`src/rtl/protobuf_field_encoder_if.sv`:
```
// Word-in / byte-out stream bundle for the protobuf field encoder.
// The slave side is the encoder; the master side drives words and sinks bytes.
interface protobuf_field_encoder_if;
    logic        in_valid;
    logic        in_ready;
    logic [31:0] in_data;
    logic [1:0]  in_kind;
    logic [3:0]  in_strb;
    logic        in_last;
    logic        out_valid;
    logic        out_ready;
    logic [7:0]  out_data;
    logic        out_last;

    modport slave (
        input  in_valid, in_data, in_kind, in_strb, in_last, out_ready,
        output in_ready, out_valid, out_data, out_last
    );

    modport master (
        output in_valid, in_data, in_kind, in_strb, in_last, out_ready,
        input  in_ready, out_valid, out_data, out_last
    );
endinterface

```
`src/rtl/protobuf_field_encoder.sv`:
```
// Encodes one 32-bit field word at a time into protobuf wire bytes (varint,
// zigzag varint or raw payload); the next word loads on the final-byte handshake.
module protobuf_field_encoder #(
    parameter int CNT_W = 16
) (
    input  logic                 clock_clk,
    input  logic                 reset_reset,
    protobuf_field_encoder_if.slave bus,
    output logic [CNT_W-1:0]     byte_count,
    output logic                 err
);
    typedef enum logic {IDLE = 1'b0, EMIT = 1'b1} state_t;

    state_t            state_reg, state_next;
    logic [31:0]       sr_reg, sr_next;
    logic [2:0]        rem_reg, rem_next;
    logic              raw_reg, raw_next;
    logic              last_reg, last_next;
    logic [CNT_W-1:0]  cnt_reg, cnt_next;
    logic              err_reg, err_next;

    logic              final_byte;
    logic              out_fire;
    logic              take;
    logic              strb_ok;
    logic              word_ok;
    logic [2:0]        strb_cnt;
    logic [31:0]       load_value;

    // Only contiguous lanes from byte 0 are legal, so popcount is a lookup.
    always_comb begin
        strb_ok  = 1'b1;
        strb_cnt = 3'd0;
        case (bus.in_strb)
            4'b0001: strb_cnt = 3'd1;
            4'b0011: strb_cnt = 3'd2;
            4'b0111: strb_cnt = 3'd3;
            4'b1111: strb_cnt = 3'd4;
            default: strb_ok  = 1'b0;
        endcase
    end

    assign word_ok = (bus.in_kind == 2'b00) || (bus.in_kind == 2'b01) ||
                     ((bus.in_kind == 2'b10) && strb_ok);

    assign load_value = (bus.in_kind == 2'b01)
                      ? ({bus.in_data[30:0], 1'b0} ^ {32{bus.in_data[31]}})
                      : bus.in_data;

    assign final_byte = raw_reg ? (rem_reg == 3'd1) : (sr_reg[31:7] == 25'd0);

    assign bus.out_valid = (state_reg == EMIT);
    assign bus.out_data  = raw_reg ? sr_reg[7:0] : {(sr_reg[31:7] != 25'd0), sr_reg[6:0]};
    assign bus.out_last  = (state_reg == EMIT) && final_byte && (!raw_reg || last_reg);
    // Held low during reset so every output reads 0 while reset is asserted.
    assign bus.in_ready  = !reset_reset &&
                           ((state_reg == IDLE) || (bus.out_ready && final_byte));

    assign out_fire = bus.out_valid && bus.out_ready;
    assign take     = bus.in_valid && bus.in_ready;

    always_comb begin
        state_next = state_reg;
        sr_next    = sr_reg;
        rem_next   = rem_reg;
        raw_next   = raw_reg;
        last_next  = last_reg;
        cnt_next   = cnt_reg;
        err_next   = 1'b0;

        if (out_fire) begin
            cnt_next = cnt_reg + CNT_W'(1);
            if (raw_reg) begin
                sr_next  = sr_reg >> 8;
                rem_next = rem_reg - 3'd1;
            end else begin
                sr_next  = sr_reg >> 7;
            end
            if (final_byte) begin
                state_next = IDLE;
            end
        end

        // A take in EMIT implies the final-byte handshake above, so the load
        // never collides with a byte still in flight.
        if (take) begin
            if (word_ok) begin
                state_next = EMIT;
                sr_next    = load_value;
                rem_next   = strb_cnt;
                raw_next   = (bus.in_kind == 2'b10);
                last_next  = (bus.in_kind == 2'b10) && bus.in_last;
            end else begin
                state_next = IDLE;
                err_next   = 1'b1;
            end
        end
    end

    always_ff @(posedge clock_clk or posedge reset_reset) begin
        if (reset_reset) begin
            state_reg <= IDLE;
            sr_reg    <= 32'd0;
            rem_reg   <= 3'd0;
            raw_reg   <= 1'b0;
            last_reg  <= 1'b0;
            cnt_reg   <= '0;
            err_reg   <= 1'b0;
        end else begin
            state_reg <= state_next;
            sr_reg    <= sr_next;
            rem_reg   <= rem_next;
            raw_reg   <= raw_next;
            last_reg  <= last_next;
            cnt_reg   <= cnt_next;
            err_reg   <= err_next;
        end
    end

    assign byte_count = cnt_reg;
    assign err        = err_reg;
endmodule

```
`src/flat_wrapper.sv`:
```
// flat-port wrapper written by rule: the top's interface ports become plain ports
module protobuf_field_encoder_flat 
#(
    parameter int CNT_W = 16
)
  (clock_clk, reset_reset, byte_count, err, bus_in_valid, bus_in_data, bus_in_kind, bus_in_strb, bus_in_last, bus_out_ready, bus_in_ready, bus_out_valid, bus_out_data, bus_out_last);
  protobuf_field_encoder_if bus_i ();
  input  logic clock_clk;
  input  logic reset_reset;
  output logic [CNT_W-1:0] byte_count;
  output logic err;
  input wire logic [$bits(bus_i.in_valid)-1:0] bus_in_valid;
  input wire logic [$bits(bus_i.in_data)-1:0] bus_in_data;
  input wire logic [$bits(bus_i.in_kind)-1:0] bus_in_kind;
  input wire logic [$bits(bus_i.in_strb)-1:0] bus_in_strb;
  input wire logic [$bits(bus_i.in_last)-1:0] bus_in_last;
  input wire logic [$bits(bus_i.out_ready)-1:0] bus_out_ready;
  output wire logic [$bits(bus_i.in_ready)-1:0] bus_in_ready;
  output wire logic [$bits(bus_i.out_valid)-1:0] bus_out_valid;
  output wire logic [$bits(bus_i.out_data)-1:0] bus_out_data;
  output wire logic [$bits(bus_i.out_last)-1:0] bus_out_last;
  assign bus_i.in_valid = bus_in_valid;
  assign bus_i.in_data = bus_in_data;
  assign bus_i.in_kind = bus_in_kind;
  assign bus_i.in_strb = bus_in_strb;
  assign bus_i.in_last = bus_in_last;
  assign bus_i.out_ready = bus_out_ready;
  assign bus_in_ready = bus_i.in_ready;
  assign bus_out_valid = bus_i.out_valid;
  assign bus_out_data = bus_i.out_data;
  assign bus_out_last = bus_i.out_last;
  protobuf_field_encoder #(.CNT_W(CNT_W)) u_core (.clock_clk(clock_clk), .reset_reset(reset_reset), .bus(bus_i), .byte_count(byte_count), .err(err));
endmodule
```
`config.mk`:
```
export PLATFORM = ihp-sg13g2
export DESIGN_NAME = protobuf_field_encoder_flat
export DESIGN_NICKNAME = d
export VERILOG_FILES = /design/src/rtl/protobuf_field_encoder_if.sv /design/src/rtl/protobuf_field_encoder.sv /design/src/flat_wrapper.sv
export SDC_FILE = /design/constraint.sdc
export NUM_CORES = 1
export LEC_CHECK = 0
export ABC_AREA = 1
export BUFFER_PORTS_ARGS = -buffer_cell sg13g2_buf_2
export CAP_MARGIN = 20
export CORE_MARGIN = 20
export CORE_UTILIZATION = 45
export CTS_BUF_LIST = sg13g2_buf_4 sg13g2_buf_8 sg13g2_buf_16
export DETAILED_ROUTE_END_ITERATION = 8
export GPL_TIMING_DRIVEN = 0
export MAX_ROUTING_LAYER = Metal4
export PLACE_DENSITY = 0.68
export SLEW_MARGIN = 40
export SYNTH_ARGS = -nofsm -noshare
export SYNTH_HDL_FRONTEND = slang
export SYNTH_SLANG_ARGS = --single-unit
```
`constraint.sdc`:
```
create_clock -name clock_clk -period 1.7 [get_ports clock_clk]
set_input_delay 0.17 -clock clock_clk [delete_from_list [all_inputs] [get_ports clock_clk]]
set_output_delay 0.17 -clock clock_clk [all_outputs]
set_load 0.02 [all_outputs]
```
# Word level (Yosys, flattened, before mapping)
# Cells that the tools add are included.
[totals]
reg_bits = 55
inputBits = 43
output_inout_bits = 28
[classes]
add_sub_neg = 2
n_eq_ne = 7
mux = 19
n_bitwise = 2
n_reduce_logical = 22
[ops]
columns = ["operator", "count"]
rows = [
  ["32-bit two-way mux", 4],
  ["32-bit bitwise XOR", 1],
  ["25-bit zero test", 1],
  ["25-bit two-way mux", 1],
  ["25-bit nonzero test", 1],
  ["16-bit by 1-bit adder with 16-bit output (second input constant)", 1],
  ["3-bit two-way mux", 4],
  ["3-bit one-hot mux with 4 select lines", 1],
  ["1-bit logical AND", 8],
  ["1-bit two-way mux", 8],
  ["8-bit two-way mux", 1],
  ["4-bit by 1-bit equality test with 1-bit output (second input constant)", 1],
  ["4-bit by 2-bit equality test with 1-bit output (second input constant)", 1],
  ["4-bit by 3-bit equality test with 1-bit output (second input constant)", 1],
  ["4-bit equality test (second input constant)", 1],
  ["1-bit logical OR", 4],
  ["2-bit AND reduction", 2],
  ["2-bit nonzero test", 2],
  ["4-bit OR reduction", 1],
  ["3-bit by 1-bit equality test with 1-bit output (second input constant)", 1],
  ["3-bit by 1-bit subtractor with 3-bit output (second input constant)", 1],
  ["2-bit by 1-bit equality test with 1-bit output (second input constant)", 1],
  ["2-bit equality test (second input constant)", 1],
  ["1-bit zero test", 2],
  ["2 further kinds", 2],
]

# Depth between registers and ports, before layout
# Gate-level depths: netlist of run 1.
[depth]
word_depth = 8
ltp_mapped = 15
depth_no_buf = 13

# Least setup slack after synthesis of run 1
# OpenSTA, ideal clock, no wires.
[synth_path]
path_type = "input to register"
start = "in reset_reset"
end = "reg u_core.last_reg"
setup_ns = 0.128
t_arrival_ns = 1.619
setup_slack_ns = -0.047
path_stages = 6
n_path_buf = 3
path_cell_list = "inv_1 -> nand4_1 -> buf_1 -> buf_4 -> buf_4 -> o21ai_1"
[synth_via]
elab_chain_len = 4
[synth_rtl]
columns = ["item", "line_no", "text"]
rows = [
  ["start: declaration", "flat_wrapper.sv:9", "input logic reset_reset;"],
  ["1-bit zero test", "protobuf_field_encoder.sv:56", "assign bus.in_ready = !reset_reset &&"],
  ["1-bit logical AND", "protobuf_field_encoder.sv:56", ""],
  ["1-bit logical AND", "protobuf_field_encoder.sv:60", "assign take = bus.in_valid && bus.in_ready;"],
  ["2-bit AND reduction (no source line)", "n/a", ""],
  ["end signal: assignment", "protobuf_field_encoder.sv:114", "last_reg <= last_next;"],
  ["end: declaration", "protobuf_field_encoder.sv:18", "logic last_reg, last_next;"],
]
# No other way between the ends.
# A chain may end at the register's enable or synchronous reset.

# Worst setup path in the final report of run 1
[layout_path]
start = "reg u_core.sr_reg[10]"
end = "reg u_core.sr_reg[15]"
[layout_via]
elab_chain_len = 7
[layout_rtl]
columns = ["item", "line_no", "text"]
rows = [
  ["start: declaration", "protobuf_field_encoder.sv:15", "logic [31:0] sr_reg, sr_next;"],
  ["start signal: assignment", "protobuf_field_encoder.sv:111", "sr_reg <= sr_next;"],
  ["25-bit zero test", "protobuf_field_encoder.sv:50", "assign final_byte = raw_reg ? (rem_reg == 3'd1) : (sr_reg[31:7] == 25'd0);"],
  ["1-bit two-way mux", "protobuf_field_encoder.sv:50", ""],
  ["1-bit logical AND", "protobuf_field_encoder.sv:57", "((state_reg == IDLE) || (bus.out_ready && final_byte));"],
  ["1-bit logical OR", "protobuf_field_encoder.sv:57", ""],
  ["1-bit logical AND", "protobuf_field_encoder.sv:56", ""],
  ["1-bit logical AND", "protobuf_field_encoder.sv:60", ""],
  ["32-bit two-way mux", "protobuf_field_encoder.sv:86", "if (take) begin"],
]
# No other way between the ends.

==> metrics.txt, run 1 <==
Period minus WS final 1.60 ns; count of inserted antenna diode cells 0; core area 14300 µm²; maximum number of pins on one net before global-route repair 9; Initial Util 47.0%; maximum buffer depth of the clock tree 2; filler cell count 847; post-route total power 4640 µW; CTS tree built; post-synthesis instance area 6710 µm²; ratio of cells with drive above 1 in the final layout 19.1%; global-route usage over all layers 11.1%; final worst slack 0.0964 ns; Final Hold Violating Endpoints 0; endpoints failing setup 0; Slew Limit Fails 0; via count 3946; unrepaired setup endpoints after global routing true; tightest hold margin 0.116 ns; Post-Syn Instances 518; cell at the root of the clock tree sg13g2_buf_4; Leakage 0.424 µW; pin slew with the least headroom to its limit 0.269 ns; number of nets with antenna violations after detailed routing 0; Placement Setup Slack -0.161 ns; part of the Yosys area used for sequential elements 40.2%; worst min-delay path class input port to register; area delta synth->final 19.9%; number of violations of the max-capacitance limit 0; IR drop worst, VDD 0.00953 V; syn nets 561; total half-perimeter wirelength after legalization and detailed placement 12400 µm; tap cell instance count 0; number of top-level pins 71; clock slew at reported path FFs 0.05 ns; global-route wire length before repair 24100 µm; count of input and output buffers 68; Remaining DRCs 0; worst relative slew slack 89.3%; clock insertion delay at the later pin of the skew report 0.24 ns; final global-route overflow total 0; total power per unit cell area 577 nW/µm²; worst endpoint data arrival time 1.72 ns; number of DRC violations after detailed-routing iteration 0 273; number of global-route vias before repair 3898; number of distinct library cells after synthesis 23; number of buffers added to fix hold violations after cts 0; upper clock frequency limit 624 MHz; critical setup path kind register to register; Num CTS Buffers 9; Clock Skews 0.00922 ns; register bit total from synthesis 55; clk sink count 55; final wirelength 15500 µm; number of levels the H-tree was split into 3; Required @ worst endpoint 1.82 ns; number of vias per cell after detailed routing 6.04; total die area 26300 µm²; Tcrit/Tclk final 94.3%; result of the run finished clean; per-cell routed wire length 23.7 µm; setup TNS 0 ns; post-layout net count 697; most common flop cell mapped by yosys sg13g2_dfrbpq_1; number of max-fanout violations in the final report 0; placer congestion estimate 0.649; Worst setup SP type register; Horiz. Die Dim 162 µm; antenna violations before repair 0; TritonRoute pass-1 iters 4; Chip Height 162 µm; number of synthesis warnings 1; flip-flop count of the largest register after layout 32; synthesized area per cell 13.0 µm²; number of core rows 31; endpoint type of the worst setup path register; Crit Path Max Fanout 8
-- placed cells by master, fill, tap and decap left out --
cell             synthesis  routed
sg13g2_nand2_1         139     136
sg13g2_buf_1            38      84
sg13g2_buf_2             4      74
sg13g2_nand3_1          71      71
sg13g2_o21ai_1          41      41
sg13g2_dfrbpq_1         55      37
sg13g2_nand2b_1         28      28
sg13g2_nand4_1          27      27
sg13g2_inv_1            24      24
sg13g2_a22oi_1          24      24
sg13g2_nor2_1           20      20
sg13g2_dfrbpq_2          0      18
sg13g2_buf_4             4      16
sg13g2_xnor2_1          15      15
sg13g2_xor2_1            6       6
sg13g2_buf_8             0       6
sg13g2_nor3_1            5       5
sg13g2_nor2b_1           5       5
sg13g2_nand2_2           1       4
sg13g2_inv_2             2       3
sg13g2_nor3_2            3       3
sg13g2_nand3b_1          2       2
sg13g2_a21oi_1           2       2
sg13g2_a21oi_2           1       1
sg13g2_and2_1            1       1
-- cell usage after synthesis, drive strengths merged (5+ instances only) --
cell	count	area [µm²]
xor2	6	87.1
nand2	140	1020
nor2	20	145
nor3	8	94.3
buf	46	370
nand3	71	644
a22oi	24	260
xnor2	15	218
o21ai	41	372
inv	26	145
nand4	27	294
dfrbpq	55	2690
nand2b	28	254
nor2b	5	45.4
-- stage by stage --
step	instances	util (%)	area, µm²
floorplan	518	-	6710
global placement	586	51.3	7330
detailed placement	628	53.4	7640
CTS	641	54.7	7820
global route	653	56.3	8050
finish	653	56.3	8050
-- layer usage --
metal | vias up | track usage (%) | routed length (µm)
Metal1 | 2048 | - | -
Metal2 | 1753 | 21.0 | 8140
Metal3 | 145 | 12.0 | 6500
Metal4 | 0 | 0.0524 | 832
Metal5 | - | - | 0
-- area by class of cell --
| type | instances | area, µm² | share of cell area [%] |
|---|---|---|---|
| buffer | 46 | 372 | 4.62 |
| clock buffer | 9 | 131 | 1.62 |
| clock inverter | 1 | 5.44 | 0.0676 |
| inverter | 26 | 147 | 1.83 |
| multi-input combinational | 391 | 3510 | 43.7 |
| sequential | 55 | 2730 | 33.9 |
| timing repair buffer | 125 | 1150 | 14.3 |
-- worst max-delay path, stage by stage, from the launching register on --
cell and delay, ns:
sg13g2_dfrbpq_2 0.20, sg13g2_inv_1 0.03, sg13g2_nand2b_1 0.06, sg13g2_nor2_1 0.07, sg13g2_nand2_1 0.05, sg13g2_nor2_1 0.07
sg13g2_nand2_1 0.09, sg13g2_nand2_2 0.05, sg13g2_nand3_1 0.14, sg13g2_nand2_2 0.08, sg13g2_nand4_1 0.09, sg13g2_buf_2 0.11
sg13g2_buf_4 0.08, sg13g2_buf_8 0.08, sg13g2_buf_4 0.08, sg13g2_buf_4 0.09, sg13g2_nand3_1 0.04, sg13g2_nand2_1 0.06
-- worst paths after layout --
kind,end,cells past startpoint,startpoint,slack [ns]
worst max-delay path,u_core.sr_reg[15]$_DFF_PP0_,17,u_core.sr_reg[10]$_DFF_PP0_,0.1
worst min-delay path,u_core.rem_reg[2]$_DFF_PP0_,3,bus_in_strb[3],0.12
worst max register to register,u_core.sr_reg[15]$_DFF_PP0_,17,u_core.sr_reg[10]$_DFF_PP0_,0.1
worst min register to register,u_core.sr_reg[0]$_DFF_PP0_,2,u_core.sr_reg[0]$_DFF_PP0_,0.30
max in group asynchronous,u_core.err$_DFF_PP0_,5,reset_reset,0.84
min in group asynchronous,u_core.byte_count[6]$_DFFE_PP0P_,3,reset_reset,0.29
-- what timing repair did --
item / CTS / global route
gates cloned: 0 / 0
pin swaps: 2 / 6
setup endpoints to repair: 23 / 36
setup buffers: 3 / 12
resized for setup: 13 / 33
-- report_power, final --
part	total (µW)	switching [µW]	internal, µW
logic	1510	845	668
registers	2660	254	2410
clock network	467	269	197
total	4640	1370	3270
-- kinds of logic after synthesis --
kind of cell,count (synthesis),synth area share [%]
and+or+nand+nor,302,37.7
AOI/OAI and AO/OA,68,9.91
xor gates and xnor gates,21,4.54
DFF,55,40.2
buffers and inverters,72,7.68
No activity file was read; power rests on OpenSTA's default activity.
==> inputs of run 2 (changes only) <==
--- a/config.mk
+++ b/config.mk
@@ -15,6 +15,7 @@
 export GPL_TIMING_DRIVEN = 0
 export MAX_ROUTING_LAYER = Metal4
 export PLACE_DENSITY = 0.68
+export RECOVER_POWER = 50
 export SLEW_MARGIN = 40
 export SYNTH_ARGS = -nofsm -noshare
 export SYNTH_HDL_FRONTEND = slang
==> constraint.sdc (replaced) <==
create_clock -name clock_clk -period 1.4 [get_ports clock_clk]
set_input_delay 0.14 -clock clock_clk [delete_from_list [all_inputs] [get_ports clock_clk]]
set_output_delay 0.14 -clock clock_clk [all_outputs]
set_load 0.02 [all_outputs]
==> metrics.txt, run 2 (same netlist as run 1, synthesis figures left out) <==
non-filler instance count after layout 679; worst relative slew slack 89.0%; maximum number of pins on one net before global-route repair 9; failing checks setup timing; Worst setup SP type register; number of core rows 31; endpoints failing setup 39; post-route total power 6000 µW; Slew Limit Fails 0; global-route wire length before repair 26200 µm; final worst slack -0.147 ns; area delta synth->final 31.0%; Period minus WS final 1.55 ns; worst min-delay path class input port to register; final wirelength 16700 µm; result of the run finished with violations; filler cell count 785; Final Hold Violating Endpoints 0; Required @ worst endpoint 1.26 ns; flip-flop count of the largest register after layout 32; number of max-fanout violations in the final report 0; Chip Height 162 µm; Leakage 0.399 µW; DRT Metal2 WL 8920 µm; CTS tree built; count of inserted antenna diode cells 0; maximum buffer depth of the clock tree 2; final global-route overflow total 0; Util after Layout 61.5%; Initial Util 47.0%; ratio of cells with drive above 1 in the final layout 22.2%; pin slew with the least headroom to its limit 0.275 ns; post-layout net count 723; number of levels the H-tree was split into 3; clock insertion delay at the later pin of the skew report 0.24 ns; Horiz. Die Dim 162 µm; Clock Skews 0.00826 ns; capture point of the worst path bus_in_ready; number of violations of the max-capacitance limit 0; global-route usage over all layers 12.1%; Metal4 wire length 1050 µm; TritonRoute pass-1 iters 4; via count 4125; upper clock frequency limit 647 MHz; total half-perimeter wirelength after legalization and detailed placement 12400 µm; worst endpoint data arrival time 1.41 ns; cell count of the worst reg-to-reg path 14; crit path from u_core.sr_reg[30]$_DFF_PP0_; IR drop worst, VDD 0.0135 V; critical setup path kind register to output port; number of DRC violations after detailed-routing iteration 0 216; clock slew at reported path FFs 0.05 ns; Num CTS Buffers 9; worst flop-to-flop path startpoint u_core.sr_reg[30]$_DFF_PP0_; clk sink count 55; Crit Path Max Fanout 4; number of global-route vias before repair 4079; tap cell instance count 0; number of top-level pins 71; number of vias per cell after detailed routing 6.08; placer congestion estimate 0.649; Remaining DRCs 0; number of cells after detailed placement 628; core area 14300 µm²; Reg2Reg Setup Slack -0.14 ns; count of input and output buffers 68; total die area 26300 µm²; most common library cell in the layout ignoring fill and taps sg13g2_nand2_1; antenna violations before repair 0; endpoint type of the worst setup path output port; Tcrit/Tclk final 110%; most frequent cells in the layout sg13g2_nand2_1 (129), sg13g2_buf_1 (107), sg13g2_nand3_1 (71), sg13g2_buf_2 (65), sg13g2_o21ai_1 (41); setup TNS -3.50 ns; number of nets with antenna violations after detailed routing 0; per-cell routed wire length 24.6 µm; unrepaired setup endpoints after global routing true; detailed-routed wire length on Metal3 6720 µm; cell at the root of the clock tree sg13g2_buf_4; total power per unit cell area 683 nW/µm²; Crit Reg-Reg Endpoint u_core.sr_reg[19]$_DFF_PP0_
==> run 2: cell count changes in the layout (fill, tap and decap cells not counted), sizes merged <==
cell,delta
buf,+26
==> run 2: final cells by class <==
| type | count | area (µm²) | area share (%) |
|---|---|---|---|
| multi-input combinational | 391 | 3570 | 40.6 |
| sequential | 55 | 2740 | 31.2 |
| timing repair buffer | 151 | 1640 | 18.7 |
| buffer | 46 | 555 | 6.32 |
| inverter | 26 | 151 | 1.71 |
| clock buffer | 9 | 131 | 1.49 |
| clock inverter | 1 | 5.44 | 0.0619 |
==> run 2: where the power goes <==
part           internal, µW  switching, µW
Sequential             2940            293
Combinational          1040           1170
Clock                   239            325
Total                  4210           1790
==> run 2: worst max-delay path: stages (launching register included) <==
cell             delay (ns)
sg13g2_dfrbpq_2        0.21
sg13g2_nor2_1          0.09
sg13g2_nand2_2         0.06
sg13g2_nor3_2          0.10
sg13g2_nand2_2         0.07
sg13g2_nand2_2         0.04
sg13g2_nand3_1         0.11
sg13g2_buf_2           0.12
sg13g2_a21oi_2         0.10
sg13g2_buf_2           0.11
sg13g2_buf_8           0.08
sg13g2_buf_16          0.07
==> run 2: worst min-delay path by stage <==
stage | startpoint | to | depth (start not counted)
finish | bus_in_strb[3] | u_core.rem_reg[2]$_DFF_PP0_ | 3
global route | bus_in_last | u_core.last_reg$_DFFE_PP0P_ | 3
CTS | bus_in_strb[3] | u_core.rem_reg[2]$_DFF_PP0_ | 3
detailed placement | u_core.byte_count[6]$_DFFE_PP0P_ | u_core.byte_count[6]$_DFFE_PP0P_ | 1
global placement | u_core.byte_count[12]$_DFFE_PP0P_ | u_core.byte_count[12]$_DFFE_PP0P_ | 1
floorplan | bus_in_strb[3] | u_core.rem_reg[2]$_DFF_PP0_ | 2
==> run 2: timing repair <==
action / CTS / global route
setup endpoints to repair: 42 / 46
hold endpoints to repair: 0 / 0
hold buffers: 0 / 0
resized for setup: 82 / 27
setup buffers: 35 / 11
pin swaps: 31 / 20
==> run 2: stage by stage <==
step	hold slack (ns)	instance area (µm²)	setup slack [ns]
finish	0.0924	8790	-0.147
global route	0.0735	8790	-0.273
CTS	0.0780	8670	-0.164
detailed placement	0.287	7640	-0.461
global placement	0.280	7330	-0.180
floorplan	0.249	6710	0.0444
==> run 2: layer usage <==
metal / global-route usage, % / vias to the layer above / share of wire (%)
Metal5: - / - / 0
Metal4: 0.524 / 0 / 6.3
Metal3: 12.6 / 187 / 40
Metal2: 23.1 / 1836 / 53
Metal1: - / 2102 / -
==> inputs of run 3 (changes only) <==
--- a/config.mk
+++ b/config.mk
@@ -15,7 +15,6 @@
 export GPL_TIMING_DRIVEN = 0
 export MAX_ROUTING_LAYER = Metal4
 export PLACE_DENSITY = 0.68
-export RECOVER_POWER = 50
 export SLEW_MARGIN = 40
 export SYNTH_ARGS = -nofsm -noshare
 export SYNTH_HDL_FRONTEND = slang
==> metrics.txt, run 3 (same netlist as run 1, synthesis figures left out) <==
result of the run finished with violations; failing checks setup timing; Leakage 0.399 µW; cell chain of the critical path nor2_1 -> nand2_2 -> nor3_2 -> nand2_2 -> nand2_2 -> nand3_1 -> buf_2 -> a21oi_2 -> buf_2 -> buf_8 -> buf_16; Clock Skews 0.00875 ns; Remaining DRCs 0; instance count along the most critical hold path 3; Final Hold Violating Endpoints 0; number of nets with antenna violations after detailed routing 0; number of global-route vias before repair 4079; post-layout net count 723; final worst slack -0.145 ns; worst flop-to-flop path startpoint u_core.sr_reg[30]$_DFF_PP0_; Reg2Reg Setup Slack -0.14 ns; number of violations of the max-capacitance limit 0; Metal4 wire length 1150 µm; Tcrit/Tclk final 110%; Slew Limit Fails 0; clock insertion delay at the later pin of the skew report 0.24 ns; clock slew at reported path FFs 0.06 ns; number of levels the H-tree was split into 3; number of vias per cell after detailed routing 6.03; IR drop worst, VDD 0.0146 V; DRT Metal2 WL 8870 µm; Chip Height 162 µm; area delta synth->final 31.2%; total die area 26300 µm²; dpl cell area 7640 µm²; end point of the most critical hold path u_core.rem_reg[2]$_DFF_PP0_; most common library cell in the layout ignoring fill and taps sg13g2_nand2_1; worst endpoint data arrival time 1.41 ns; cell type with the highest occurrence count on the critical path sg13g2_nand2_2; Initial Util 47.0%; number of core rows 31; final wirelength 16700 µm; final global-route overflow total 0; most frequent cells in the layout sg13g2_nand2_1 (129), sg13g2_buf_1 (98), sg13g2_buf_2 (74), sg13g2_nand3_1 (71), sg13g2_o21ai_1 (41); placer congestion estimate 0.649; worst relative slew slack 89.2%; detailed-routed wire length on Metal3 6700 µm; non-filler instance count after layout 679; TritonRoute pass-1 iters 5; Crit Reg-Reg Endpoint u_core.sr_reg[19]$_DFF_PP0_; global-route usage over all layers 12.1%; Required @ worst endpoint 1.26 ns; per-cell routed wire length 24.6 µm; maximum number of pins on one net before global-route repair 9; global-route wire length before repair 26200 µm; CTS tree built; core area 14300 µm²; antenna violations before repair 0; slowest cell on the critical path sg13g2_dfrbpq_2; worst hold path startpoint bus_in_strb[3]; Post-Layout Inst Area 8810 µm²; number of top-level pins 71; total power per unit cell area 683 nW/µm²; cell at the root of the clock tree sg13g2_buf_4; Util after Layout 61.6%; Worst setup SP type register; count of input and output buffers 68; tap cell instance count 0; filler cell count 781; Num CTS Buffers 9; pin slew with the least headroom to its limit 0.272 ns; endpoints failing setup 39; cell count of the worst reg-to-reg path 14; count of inserted antenna diode cells 0; total half-perimeter wirelength after legalization and detailed placement 12400 µm; via count 4097; worst min-delay path class input port to register; number of cells after detailed placement 628; maximum buffer depth of the clock tree 2; number of max-fanout violations in the final report 0; flip-flop count of the largest register after layout 32; ratio of cells with drive above 1 in the final layout 23.6%; clk sink count 55; critical setup path kind register to output port; slowest stage delay, CP 0.21 ns; Crit Path Max Fanout 4; number of DRC violations after detailed-routing iteration 0 201; upper clock frequency limit 647 MHz; Period minus WS final 1.55 ns; Horiz. Die Dim 162 µm; endpoint type of the worst setup path output port; unrepaired setup endpoints after global routing true; setup TNS -3.45 ns; Placement Setup Slack -0.461 ns
-- run 3: worst max path at each step --
stage,start,endpoint,slack [ns],cells after the start
after global routing,u_core.sr_reg[10]$_DFF_PP0_,bus_in_ready,-0.27,13
after floorplan,u_core.byte_count[1]$_DFFE_PP0P_,u_core.byte_count[15]$_DFFE_PP0P_,0.04,9
after global placement,reset_reset,u_core.sr_reg[26]$_DFF_PP0_,-0.18,6
after detailed placement,u_core.sr_reg[24]$_DFF_PP0_,u_core.sr_reg[24]$_DFF_PP0_,-0.46,16
after CTS,u_core.sr_reg[24]$_DFF_PP0_,bus_in_ready,-0.16,12
final,u_core.sr_reg[30]$_DFF_PP0_,bus_in_ready,-0.15,11
-- run 3: where the power goes --
part	switching [µW]	internal, µW
Clock	324	239
Combinational	1170	1050
Sequential	292	2940
-- run 3: cell type report --
class / count / area (µm²) / area share (%)
Buffer: 46 / 555 / 6.31
Clock buffer: 9 / 131 / 1.48
Sequential cell: 55 / 2740 / 31.1
Inverter: 26 / 151 / 1.71
Timing Repair Buffer: 151 / 1660 / 18.8
Clock inverter: 1 / 5.44 / 0.0618
Multi-Input combinational cell: 391 / 3570 / 40.5
-- run 3: metrics by stage --
step / hold slack, ns / power [µW]
6_report: 0.0931 / 6010
5_1_grt: 0.0735 / 6350
4_1_cts: 0.0780 / 5880
3_5_place_dp: 0.287 / 4900
3_3_place_gp: 0.280 / 4790
2_1_floorplan: 0.249 / 4270
-- run 3: what timing repair did --
action / CTS / global route
setup buffers: 35 / 11
hold buffers: 0 / 0
resized for setup: 82 / 27
pin swaps: 31 / 20
endpoints found under the setup margin: 42 / 46
-- run 3: worst max-delay path: cells and delay by family (launching register included) --
family,cells,cell delay (ns)
flops,1,0.21
compound gates,1,0.10
buf+inv,4,0.38
simple gates,6,0.48
-- run 3: per-layer routing --
metal | global-route usage (%) | vias to the layer above | part of all wire (%)
Metal5 | - | - | 0
Metal4 | 0.524 | 0 | 6.9
Metal3 | 12.6 | 186 | 40
Metal2 | 23.1 | 1808 | 53
Metal1 | - | 2103 | -
